**config.mk**
```make
export PLATFORM = ihp-sg13g2
export DESIGN_NAME = button_press_detect_flat
export DESIGN_NICKNAME = d
export VERILOG_FILES = /design/src/rtl/button_press_detect_pkg.sv /design/src/rtl/button_press_detect_if.sv /design/src/rtl/button_press_detect_debounce.sv /design/src/rtl/button_press_detect.sv /design/src/flat_wrapper.sv
export SDC_FILE = /design/constraint.sdc
export NUM_CORES = 1
export LEC_CHECK = 0
export BUFFER_PORTS_ARGS = -buffer_cell sg13g2_buf_2
export CAP_MARGIN = 20
export CORE_MARGIN = 20
export CORE_UTILIZATION = 55
export CTS_CLUSTER_DIAMETER = 100
export DETAILED_ROUTE_END_ITERATION = 6
export HOLD_SLACK_MARGIN = 0.03
export PLACE_DENSITY_LB_ADDON = 0.25
export RECOVER_POWER = 25
export SLEW_MARGIN = 20
export SYNTH_ARGS = -nofsm -noshare
export SYNTH_HDL_FRONTEND = slang
export SYNTH_SLANG_ARGS = --single-unit
```
**constraint.sdc**
```tcl
create_clock -name clk -period 4.8 [get_ports clk]
set_clock_uncertainty 0.15 [all_clocks]
set_input_delay 0 -clock clk [delete_from_list [all_inputs] [get_ports clk]]
set_output_delay 0 -clock clk [all_outputs]
set_load 0.02 [all_outputs]
```
**src/rtl/button_press_detect_pkg.sv**
```systemverilog
// Shared types and helpers for the push-button conditioning block.
package button_pkg;

  typedef enum logic [1:0] {
    IDLE = 2'd0,
    DOWN = 2'd1,
    LONG = 2'd2
  } state_t;

  // Bits needed to hold values 0..n-1, never narrower than one bit.
  function automatic int cnt_w(input int n);
    return (n <= 2) ? 1 : $clog2(n);
  endfunction

endpackage

```
**src/rtl/button_press_detect_if.sv**
```systemverilog
// Button pin in, conditioned level and event strobes out.
interface button_press_detect_if ();
  logic btn;
  logic level;
  logic press;
  logic released;
  logic short_press;
  logic long_press;

  modport master (
    output btn,
    input  level, press, released, short_press, long_press
  );

  modport slave (
    input  btn,
    output level, press, released, short_press, long_press
  );
endinterface

```
**src/rtl/button_press_detect_debounce.sv**
```systemverilog
// Two-flop synchronizer plus stability counter producing a debounced level.
module debounce_filter
  import button_pkg::*;
#(
  parameter int DEBOUNCE_CYCLES = 1_000_000,
  parameter bit ACTIVE_LOW      = 1'b0
) (
  input  logic clk,
  input  logic rst_n,
  input  logic btn,
  output logic level,
  output logic rise,
  output logic fall
);
  localparam int DW = cnt_w(DEBOUNCE_CYCLES + 1);
  localparam logic [DW-1:0] DB_LAST = DW'(DEBOUNCE_CYCLES - 1);

  if (DEBOUNCE_CYCLES < 1) begin : g_bad_debounce
    $error("DEBOUNCE_CYCLES must be at least 1");
  end

  logic          sync_p0;
  logic          sync_p1;
  logic          s;
  logic          toggle;
  logic [DW-1:0] db_cnt;

  // Synchronizer flops idle at the inactive pin level
  always_ff @(posedge clk or negedge rst_n) begin
    if (!rst_n) begin
      sync_p0 <= ACTIVE_LOW;
      sync_p1 <= ACTIVE_LOW;
    end else begin
      sync_p0 <= btn;
      sync_p1 <= sync_p0;
    end
  end

  assign s      = sync_p1 ^ ACTIVE_LOW;
  assign toggle = (s != level) && (db_cnt == DB_LAST);
  assign rise   = toggle && !level;
  assign fall   = toggle && level;

  // Stability counter: any sample matching the current level restarts it
  always_ff @(posedge clk or negedge rst_n) begin
    if (!rst_n) begin
      level  <= 1'b0;
      db_cnt <= '0;
    end else if (s == level) begin
      db_cnt <= '0;
    end else if (toggle) begin
      level  <= ~level;
      db_cnt <= '0;
    end else begin
      db_cnt <= db_cnt + DW'(1);
    end
  end

endmodule

```
**src/rtl/button_press_detect.sv**
```systemverilog
// Debounced button with press/release strobes and short/long press classification.
module button_press_detect
  import button_pkg::*;
#(
  parameter int DEBOUNCE_CYCLES = 1_000_000,
  parameter int LONG_CYCLES     = 100_000_000,
  parameter bit ACTIVE_LOW      = 1'b0
) (
  input  logic                 clk,
  input  logic                 rst_n,
  button_press_detect_if.slave bus
);
  localparam int HW = cnt_w(LONG_CYCLES);
  localparam logic [HW-1:0] HOLD_LAST = HW'(LONG_CYCLES - 1);

  if (LONG_CYCLES < 2) begin : g_bad_long
    $error("LONG_CYCLES must be at least 2");
  end

  logic          level;
  logic          rise;
  logic          fall;
  state_t        state_q;
  state_t        state_d;
  logic [HW-1:0] hold_q;
  logic [HW-1:0] hold_d;
  logic          short_d;
  logic          long_d;
  logic          press_q;
  logic          rel_q;
  logic          short_q;
  logic          long_q;

  debounce_filter #(
    .DEBOUNCE_CYCLES (DEBOUNCE_CYCLES),
    .ACTIVE_LOW      (ACTIVE_LOW)
  ) u_filter (
    .clk   (clk),
    .rst_n (rst_n),
    .btn   (bus.btn),
    .level (level),
    .rise  (rise),
    .fall  (fall)
  );

  // A release always wins over reaching the long threshold on the same edge
  always_comb begin
    state_d = state_q;
    hold_d  = hold_q;
    short_d = 1'b0;
    long_d  = 1'b0;
    case (state_q)
      IDLE: begin
        if (rise) begin
          state_d = DOWN;
          hold_d  = '0;
        end
      end
      DOWN: begin
        if (fall) begin
          state_d = IDLE;
          short_d = 1'b1;
        end else if (hold_q == HOLD_LAST) begin
          state_d = LONG;
          long_d  = 1'b1;
        end else begin
          hold_d = hold_q + HW'(1);
        end
      end
      LONG: begin
        if (fall) state_d = IDLE;
      end
      default: state_d = IDLE;
    endcase
  end

  // Strobe registers and FSM state share the LEVEL update edge
  always_ff @(posedge clk or negedge rst_n) begin
    if (!rst_n) begin
      state_q <= IDLE;
      hold_q  <= '0;
      press_q <= 1'b0;
      rel_q   <= 1'b0;
      short_q <= 1'b0;
      long_q  <= 1'b0;
    end else begin
      state_q <= state_d;
      hold_q  <= hold_d;
      press_q <= rise;
      rel_q   <= fall;
      short_q <= short_d;
      long_q  <= long_d;
    end
  end

  assign bus.level       = level;
  assign bus.press       = press_q;
  assign bus.released    = rel_q;
  assign bus.short_press = short_q;
  assign bus.long_press  = long_q;

endmodule

```
**src/flat_wrapper.sv**
```systemverilog
// flat-port wrapper written by rule: the top's interface ports become plain ports
module button_press_detect_flat import button_pkg::*;
#(
  parameter int DEBOUNCE_CYCLES = 1_000_000,
  parameter int LONG_CYCLES     = 100_000_000,
  parameter bit ACTIVE_LOW      = 1'b0
)
  (clk, rst_n, bus_btn, bus_level, bus_press, bus_released, bus_short_press, bus_long_press);
  button_press_detect_if bus_i ();
  input  logic clk;
  input  logic rst_n;
  input wire logic [$bits(bus_i.btn)-1:0] bus_btn;
  output wire logic [$bits(bus_i.level)-1:0] bus_level;
  output wire logic [$bits(bus_i.press)-1:0] bus_press;
  output wire logic [$bits(bus_i.released)-1:0] bus_released;
  output wire logic [$bits(bus_i.short_press)-1:0] bus_short_press;
  output wire logic [$bits(bus_i.long_press)-1:0] bus_long_press;
  assign bus_i.btn = bus_btn;
  assign bus_level = bus_i.level;
  assign bus_press = bus_i.press;
  assign bus_released = bus_i.released;
  assign bus_short_press = bus_i.short_press;
  assign bus_long_press = bus_i.long_press;
  button_press_detect #(.DEBOUNCE_CYCLES(DEBOUNCE_CYCLES), .LONG_CYCLES(LONG_CYCLES), .ACTIVE_LOW(ACTIVE_LOW)) u_core (.clk(clk), .rst_n(rst_n), .bus(bus_i));
endmodule
```
==> results of run 1 <==
[layout by cell type (no fill, tap or decap), types with 14 or more instances in the layout]
cell type   n
nor3_1     15
inv_1      14
nand3_1    14
nand4_1    15
dfrbpq_1   56
nor2b_1    19
buf_1      28
mux2_1     21
nor2_1     49
o21ai_1    14
nor4_1     15
[registers in the layout (all words and copies together), names as in the netlist]
| signal | flops |
|---|---|
| u_core.hold_q | 27 |
| u_core.u_filter.db_cnt | 20 |
| u_core.state_q | 2 |
| u_core.bus.long_press | 1 |
| u_core.bus.press | 1 |
| u_core.bus.released | 1 |
| u_core.bus.short_press | 1 |
| u_core.u_filter.level | 1 |
| u_core.u_filter.s | 1 |
| u_core.u_filter.sync_p0 | 1 |
[critical path: cells and delay by family (launching register included)]
family                 cells  cell delay, ps
AND/OR/NAND/NOR            4             840
buffers and inverters      4             670
flip-flops                 1             220
multiplexers               1             110
[layer usage]
metal   vias up  wire length (um)
Metal1     1237                 -
Metal2     1022              4200
Metal3       37              3710
Metal4        0               120
Metal5        -                 0
[worst paths after layout]
kind | from | slack (ps) | cells after the start | endpoint
worst max-delay path | u_core.u_filter.db_cnt[1] | 2690 | 9 | u_core.hold_q[16]
worst min-delay path | u_core.u_filter.sync_p0 | 50 | 0 | u_core.u_filter.s
worst max register to register | u_core.u_filter.db_cnt[1] | 2690 | 9 | u_core.hold_q[16]
worst min register to register | u_core.u_filter.sync_p0 | 50 | 0 | u_core.u_filter.s
max in group asynchronous | rst_n | 3570 | 5 | u_core.u_filter.db_cnt[7]
min in group asynchronous | rst_n | 350 | 3 | u_core.hold_q[25]
[kinds of logic (layout without fill, tap and decap cells)]
family / count (synthesis) / after routing / synth area share (%)
AOI/OAI and AO/OA: 25 / 25 / 4.16
xor gates and xnor gates: 19 / 19 / 4.94
buffers and inverters: 30 / 55 / 5.11
DFF: 56 / 56 / 49.2
muxes: 21 / 21 / 6.83
and+or+nand+nor: 176 / 176 / 29.8
[synthesized netlist by cell type, types with 9 or more instances]
cell	count
dfrbpq_1	56
inv_1	14
nor4_1	15
and4_1	11
nor3_1	15
nand2_1	10
nor2_1	49
nand3_1	14
mux2_1	21
o21ai_1	14
nand4_1	15
xor2_1	10
xnor2_1	9
nor2b_1	19
a21oi_1	10
[power by group through the flow]
stage,clock (mW),combinational [mW],sequential (mW)
final,0.160,0.0124,0.632
after global routing,0.181,0.0141,0.631
after CTS,0.166,0.0128,0.632
after detailed placement,0,0.0117,0.641
after global placement,0,0.0117,0.641
after floorplan,0,0.00311,0.641
[area by class of cell]
type	instances	area (sq um)
Clock buffer	9	131
Fill cell	496	3730
Inverter	14	76.2
Multi-Input combinational cell	241	2550
Sequential cell	56	2740
Timing Repair Buffer	32	254
==> results_dict.tcl, run 1 <==
set metrics [dict create \
    die_y_um 141 \
    synth_sequential_area_ratio_pct 49.2 \
    fp-row-count 25 \
    numPortBuffers 7 \
    synthFlopType "dfrbpq_1" \
    grt-busiest-layer "Metal2" \
    fin_cells 352 \
    fmax_ghz 0.473 \
    p_per_area_nw_per_um2 140 \
    grt_usage_pct 5.89 \
    ir_drop_v 0.00183 \
    power.switching_uw 101 \
    ys_top_cells_by_area "dfrbpq_1 49%, mux2_1 6.8%, nor2_1 6.4%" \
    p_int_uw 703 \
    hpwl_um 6120 \
    grt_max_degree 9 \
    maxCapViolCount 0 \
    pwr-share-clk_pct 19.9 \
    ys_ff_latch 56 \
    grt-ovfl-total 0 \
    wl_per_cell_um 22.8 \
    start_util_pct 58.8 \
    cp.required_ps 4770 \
    dp.cells 341 \
    final_nets 357 \
    synth_cells 327 \
    worst_pin_slew_ps 363 \
    comb_power_share_pct 1.5 \
    die_width_um 141 \
    path_max_fanout 8 \
    post_synth.cell_area_avg_sq_um 17.1 \
    wl_um 8020 \
    power.static_leakage_nw 254 \
    cts_setup_buffers 0 \
    cp_common_cell "buf_1" \
    period_share_pct 44.1 \
    place_area_sq_um 5600 \
    root_buffer "buf_4" \
    htreeDepth 3 \
    gp_congestion 0.471 \
    p_sw_share_pct 12.6 \
    rsz0062_at_grt "false" \
    critPathKind "flip-flop to flip-flop" \
    clock-sinks 56 \
    slew_violations 0 \
    cts.reportedPaths.clkPinSlew_ps 50 \
    yosysTopAreaCellShare_pct 49.2 \
    grt_pass1_vias 2310 \
    timing.final.ws_setup_ps 2690 \
    post_cts_resize_count 0 \
    power_frac_seq_pct 78.5 \
    status "complete, no violations" \
    fin_tns_setup_ps 0 \
    post-route-util_pct 60.7 \
    grt_use_metal2_pct 14.4 \
    clk_latency_ps 240 \
    critPathLaunchType "flip-flop" \
    path_cells "and4_1 -> nand4_1 -> buf_1 -> nor4_2 -> buf_1 -> buf_1 -> buf_1 -> nor2_1 -> mux2_1" \
    syn_area_sq_um 5580 \
    grt_use_metal3_pct 9.71 \
    arrival_ps 2090 \
    drt_iter0_markers 149 \
    cts_max_path_buffers 2 \
    cpPeakStageDelay_ps 300 \
    p_total_uw 805 \
    yosysWarnings 1 \
    worst_hold_slack_ps 46.6 \
    drtPass1Iterations 4 \
    synth_cell_types 29 \
    tapCellCount 0 \
    post-route-cell-area_sq_um 5750 \
    hold_buffers 2 \
    drcViolationCount 0 \
    hold_viol_final 0 \
    grt_pass1_wl_um 13200 \
    core_sq_um 9480 \
    drv_fanout 0 \
    fin_crit_ps 2110 \
    cts_buffers 9 \
    drive_above_1_share_pct 3.69 \
    slowest_stage "nand4_1" \
    cts_tree "built" \
    place_ws_ps 2710 \
    syn_nets 330 \
    setup_viol 0 \
    max_slew_margin_pct 85.5 \
    worstSetupEndpointType "flip-flop" \
    hp-class "flip-flop to flip-flop" \
    drtAntennaViolNets 0 \
    syn2layout_area_growth_pct 3.16 \
    ioPinCount 8 \
    yosys.area.top_type "dfrbpq_1" \
    vias 2296 \
    vias_per_cell 6.52 \
    antennaDiodeCount 0 \
    grt_util_metal4_pct 0.0238 \
    dieArea_sq_um 19800 \
    antenna_found_initial 0 \
]
Note: power is estimated with default switching activity, not from simulation.
==> run 2, diff against run 1 <==
==> constraint.sdc (replaced) <==
create_clock -name clk -period 2 [get_ports clk]
set_clock_uncertainty 0.15 [all_clocks]
set_input_delay 0 -clock clk [delete_from_list [all_inputs] [get_ports clk]]
set_output_delay 0 -clock clk [all_outputs]
set_load 0.02 [all_outputs]
==> run 2 against run 1 <==
- critical path depth is 2 lower
- hold slack gained 0.90 ps
- via count is 3.0% higher
- die area did not move
- core utilization is 1.1 points higher
- clock power increased by 140%
- routed wire length up 3.6%
- sequential share of layout area fell by 0.84 points
- combinational power increased by 150%
- critical path type unchanged
- critical endpoint is now u_core.hold_q[18]
- largest cell class unchanged
==> results_dict.tcl, run 2 (synthesis results as in run 1) <==
set metrics [dict create \
    drtAntennaViolNets 0 \
    multi_input_area_sq_um 2550 \
    largest_reg_flops 27 \
    start_util_pct 58.8 \
    wl_per_cell_um 23.0 \
    grt_pass1_vias 2435 \
    most-common-layout-cells "56 x dfrbpq_1, 49 x nor2_1, 37 x buf_1, 21 x mux2_1, 19 x nor2b_1" \
    path_max_fanout 8 \
    worstSetupEndpointType "flip-flop" \
    arrival_ps 1780 \
    max_slew_margin_pct 85.5 \
    drtPass1Iterations 4 \
    fin_tns_setup_ps 0 \
    final_nets 367 \
    numPortBuffers 7 \
    hpwl_um 6290 \
    fin_crit_ps 1810 \
    post_cts_resize_count 0 \
    fmax_ghz 0.554 \
    cts_buffers 9 \
    drt_iter0_markers 149 \
    antennaDiodeCount 0 \
    fp-row-count 25 \
    final_common_cell "dfrbpq_1" \
    cpPeakStageDelay_ps 320 \
    crit_family "simple AND/OR/NAND/NOR gates" \
    register_area_sq_um 2740 \
    cts_max_path_buffers 2 \
    ioPinCount 8 \
    core_sq_um 9480 \
    slew_violations 0 \
    wl_um 8310 \
    grt_max_degree 9 \
    final.fill_count 481 \
    gp_congestion 0.469 \
    dieArea_sq_um 19800 \
    p_total_mw 1.94 \
    hold_viol_final 0 \
    antenna_found_initial 0 \
    worst_pin_slew_ps 363 \
    cp_common_cell "buf_1" \
    die_width_um 141 \
    critPathLaunchType "flip-flop" \
    status "complete, no violations" \
    regMostFlops "u_core.hold_q" \
    drcViolationCount 0 \
    power.static_leakage_nw 249 \
    drv_fanout 0 \
    root_buffer "buf_4" \
    vias_per_cell 6.53 \
    ir_drop_v 0.00408 \
    setup_viol 0 \
    syn2layout_area_growth_pct 5.01 \
    die_y_um 141 \
    grt_pass1_wl_um 14000 \
    p_per_area_nw_per_um2 330 \
    clock-sinks 56 \
    reg_top3 "u_core.hold_q x27, u_core.u_filter.db_cnt x20, u_core.state_q x2" \
    r2r_setup_slack_ps 190 \
    maxCapViolCount 0 \
    tapCellCount 0 \
    path_cells "nor4_1 -> nand3_1 -> nor4_2 -> buf_1 -> buf_1 -> nor2_1 -> mux2_1" \
    cp.required_ps 1970 \
    htreeDepth 3 \
    period_share_pct 90.3 \
    crit_buf_inv 2 \
    drive_above_1_share_pct 3.87 \
    hp-class "flip-flop to flip-flop" \
    vias 2364 \
    cts.reportedPaths.clkPinSlew_ps 50 \
    grt_usage_pct 6.13 \
    rsz0062_at_grt "false" \
    critPathKind "flip-flop to flip-flop" \
    cts_tree "built" \
    clk_latency_ps 230 \
    grt-ovfl-total 0 \
    slowest_stage "nor4_1" \
]
-- run 2: cell count changes in the layout (fill, tap and decap cells not counted) --
cell	delta
buf_1	+9
buf_8	+2
buf_2	-1
-- run 2: worst reg2reg max path, delay by kind of cell, from the launching register on --
kind / cells / stage delay [ps]
and+or+nand+nor: 4 / 800
buffers and inverters: 2 / 410
DFF: 1 / 220
muxes: 1 / 120
-- run 2: per-layer routing --
metal   wire, um  global-route usage, %  part of all wire [%]
Metal2      4260                   15.4                    51
Metal3      3780                   9.80                    45
Metal5         0                      0                     0
Metal4       276                      0                   3.3
-- run 2: path summary, 6_finish.rpt --
| check | from | endpoint | cells past startpoint |
|---|---|---|---|
| worst min-delay path | u_core.u_filter.sync_p0 | u_core.u_filter.s | 0 |
| max in group asynchronous | rst_n | u_core.bus.short_press | 4 |
| min in group asynchronous | rst_n | u_core.hold_q[24] | 2 |
| worst min register to register | u_core.u_filter.sync_p0 | u_core.u_filter.s | 0 |
| worst max-delay path | u_core.u_filter.db_cnt[10] | u_core.hold_q[18] | 7 |
| worst max register to register | u_core.u_filter.db_cnt[10] | u_core.hold_q[18] | 7 |
-- run 2: where the power goes --
group | internal [mW] | switching [mW]
clock network | 0.166 | 0.221
logic | 0.00884 | 0.0219
registers | 1.51 | 0.00370
-- run 2: repair_timing --
action | CTS | global route
hold buffers | 2 | 0
hold endpoints to repair | 4 | 0
setup buffers | 0 | 0
-- run 2: area by class of cell --
type	instances	share of cell area, %
clock buffer	9	2.23
inverter	14	1.30
multi-input combinational	241	43.5
sequential	56	46.8
timing repair buffer	42	6.10
-- run 2: stage by stage --
step	setup slack, ps	instance area, sq um	hold slack (ps)	std cells	util (%)
2_1_floorplan	394	5580	-118	327	-
3_3_place_gp	274	5700	-57.9	351	60.2
3_5_place_dp	202	5700	-59.0	351	60.2
4_1_cts	194	5870	49.7	362	61.9
5_1_grt	6.10	5860	56.5	362	61.8
6_report	195	5860	47.5	362	61.8
==> run 3, diff against run 2 <==
--- a/config.mk
+++ b/config.mk
@@ -12,6 +12,7 @@
 export CTS_CLUSTER_DIAMETER = 100
 export DETAILED_ROUTE_END_ITERATION = 6
 export HOLD_SLACK_MARGIN = 0.03
+export MAX_ROUTING_LAYER = Metal4
 export PLACE_DENSITY_LB_ADDON = 0.25
 export RECOVER_POWER = 25
 export SLEW_MARGIN = 20
==> run 3 against run 2 <==
- routed wire length grew 0.30%
- via count grew 1.2%
- fmax is 0.45% lower
- register-to-register slack barely moved
- final cell count stayed put
- sequential cell count unchanged
- setup slack worse by 8.1 ps
- combinational power barely moved
- global-route usage grew 2.4 points
- sequential share of layout area unchanged
- cell area is the same
- critical endpoint unchanged
- largest power group unchanged
==> results_dict.tcl, run 3 (synthesis results as in run 1) <==
set metrics [dict create \
    status "complete, no violations" \
    grt_pass1_vias 2447 \
    final_common_cell "dfrbpq_1" \
    cts.reportedPaths.clkPinSlew_ps 50 \
    fin_tns_setup_ps 0 \
    drtAntennaViolNets 0 \
    crit_family "simple AND/OR/NAND/NOR gates" \
    dieArea_sq_um 19800 \
    dp.cells 351 \
    worstSetupEndpointType "flip-flop" \
    die_width_um 141 \
    cp_common_cell "buf_1" \
    crit_buf_inv 2 \
    p_per_area_nw_per_um2 330 \
    path_max_fanout 8 \
    drt_iter0_markers 154 \
    ir_drop_v 0.00407 \
    pwr-share-clk_pct 20.0 \
    multi_input_area_sq_um 2550 \
    root_buffer "buf_4" \
    slowest_stage "nor4_1" \
    grt_pass1_wl_um 14100 \
    ff2ff_path_depth 7 \
    critPathKind "flip-flop to flip-flop" \
    period_share_pct 90.7 \
    power.static_leakage_nw 249 \
    ioPinCount 8 \
    wl_per_cell_um 23.0 \
    drcViolationCount 0 \
    fmax_ghz 0.551 \
    drive_above_1_share_pct 3.87 \
    clock-sinks 56 \
    final_nets 367 \
    worst_hold_slack_ps 47.4 \
    wl_um 8340 \
    grt_max_degree 9 \
    hp-class "flip-flop to flip-flop" \
    cpPeakStageDelay_ps 310 \
    fin_crit_ps 1810 \
    post-route-util_pct 61.8 \
    min_path_cells 0 \
    fp-row-count 25 \
    worst_hold_startpoint "u_core.u_filter.sync_p0" \
    hold_viol_final 0 \
    most-common-layout-cells "56 x dfrbpq_1, 49 x nor2_1, 37 x buf_1, 21 x mux2_1, 19 x nor2b_1" \
    reg_top3 "u_core.hold_q x27, u_core.u_filter.db_cnt x20, u_core.state_q x2" \
    hpwl_um 6290 \
    final.fill_count 481 \
    cts_max_path_buffers 2 \
    cts_setup_buffers 0 \
    path_cells "nor4_1 -> nand3_1 -> nor4_2 -> buf_1 -> buf_1 -> nor2_1 -> mux2_1" \
    register_area_sq_um 2740 \
    tapCellCount 0 \
    syn2layout_area_growth_pct 5.01 \
    drtPass1Iterations 4 \
    antenna_found_initial 0 \
    fin_cells 362 \
    p_sw_share_pct 12.7 \
    power.switching_uw 246 \
    r2r-end "u_core.hold_q[18]" \
    vias_per_cell 6.61 \
    gp_congestion 0.577 \
    max_slew_margin_pct 85.4 \
    drv_fanout 0 \
    clk_latency_ps 230 \
    core_sq_um 9480 \
    grt_usage_pct 8.54 \
    comb_power_share_pct 1.6 \
    die_y_um 141 \
    grt-ovfl-total 0 \
    hold_end "u_core.u_filter.s" \
    numPortBuffers 7 \
    vias 2393 \
    critPathLaunchType "flip-flop" \
    htreeDepth 3 \
    rsz0062_at_grt "false" \
    worst_pin_slew_ps 365 \
    setup_viol 0 \
    start_util_pct 58.8 \
    p_int_mw 1.69 \
    power_frac_seq_pct 78.4 \
    cts_buffers 9 \
    maxCapViolCount 0 \
    r2r_setup_slack_ps 190 \
    post_cts_resize_count 0 \
    antennaDiodeCount 0 \
    largest_reg_flops 27 \
    cts_tree "built" \
    hold_buffers 2 \
    r2r-start "u_core.u_filter.db_cnt[10]" \
    slew_violations 0 \
    arrival_ps 1790 \
    regMostFlops "u_core.hold_q" \
    cp.required_ps 1970 \
]
[run 3: cell counts in the layout (fill, tap and decap cells not counted)]
Identical to the previous run, type by type.
[run 3: power groups by stage]
stage / logic (mW) / clock network [mW] / registers (mW)
CTS: 0.0317 / 0.406 / 1.52
global route: 0.0345 / 0.437 / 1.51
detailed placement: 0.0293 / 0 / 1.54
floorplan: 0.00742 / 0 / 1.54
global placement: 0.0284 / 0 / 1.54
finish: 0.0305 / 0.386 / 1.52
[run 3: worst max path at each step]
stage                        end                  startpoint  slack (ps)  cells past startpoint
2_1_floorplan  u_core.hold_q[10]   u_core.u_filter.db_cnt[1]         390                      8
3_3_place_gp   u_core.hold_q[14]  u_core.u_filter.db_cnt[10]         270                      6
3_5_place_dp   u_core.hold_q[18]  u_core.u_filter.db_cnt[10]         200                      7
6_report       u_core.hold_q[18]  u_core.u_filter.db_cnt[10]         190                      7
5_1_grt        u_core.hold_q[11]  u_core.u_filter.db_cnt[10]           6                      6
4_1_cts        u_core.hold_q[18]  u_core.u_filter.db_cnt[10]         190                      7
[run 3: cell type report]
cell class	instances	share of cell area [%]
Inverter	14	1.30
Sequential cell	56	46.8
Clock buffer	9	2.23
Multi-Input combinational cell	241	43.5
Timing Repair Buffer	42	6.10
[run 3: stage by stage]
step                worst slack [ps]  power, mW  area (sq um)
floorplan                        394       1.55          5580
global placement                 274       1.57          5700
detailed placement               202       1.57          5700
CTS                              194       1.95          5870
global route                    6.10       1.99          5860
finish                           186       1.93          5860
[run 3: routing by layer]
metal	wire length (um)	track usage, %	share of wire [%]
Metal2	4220	15.5	51
Metal3	3760	9.74	45
Metal4	364	0	4.4
Metal5	0	-	0
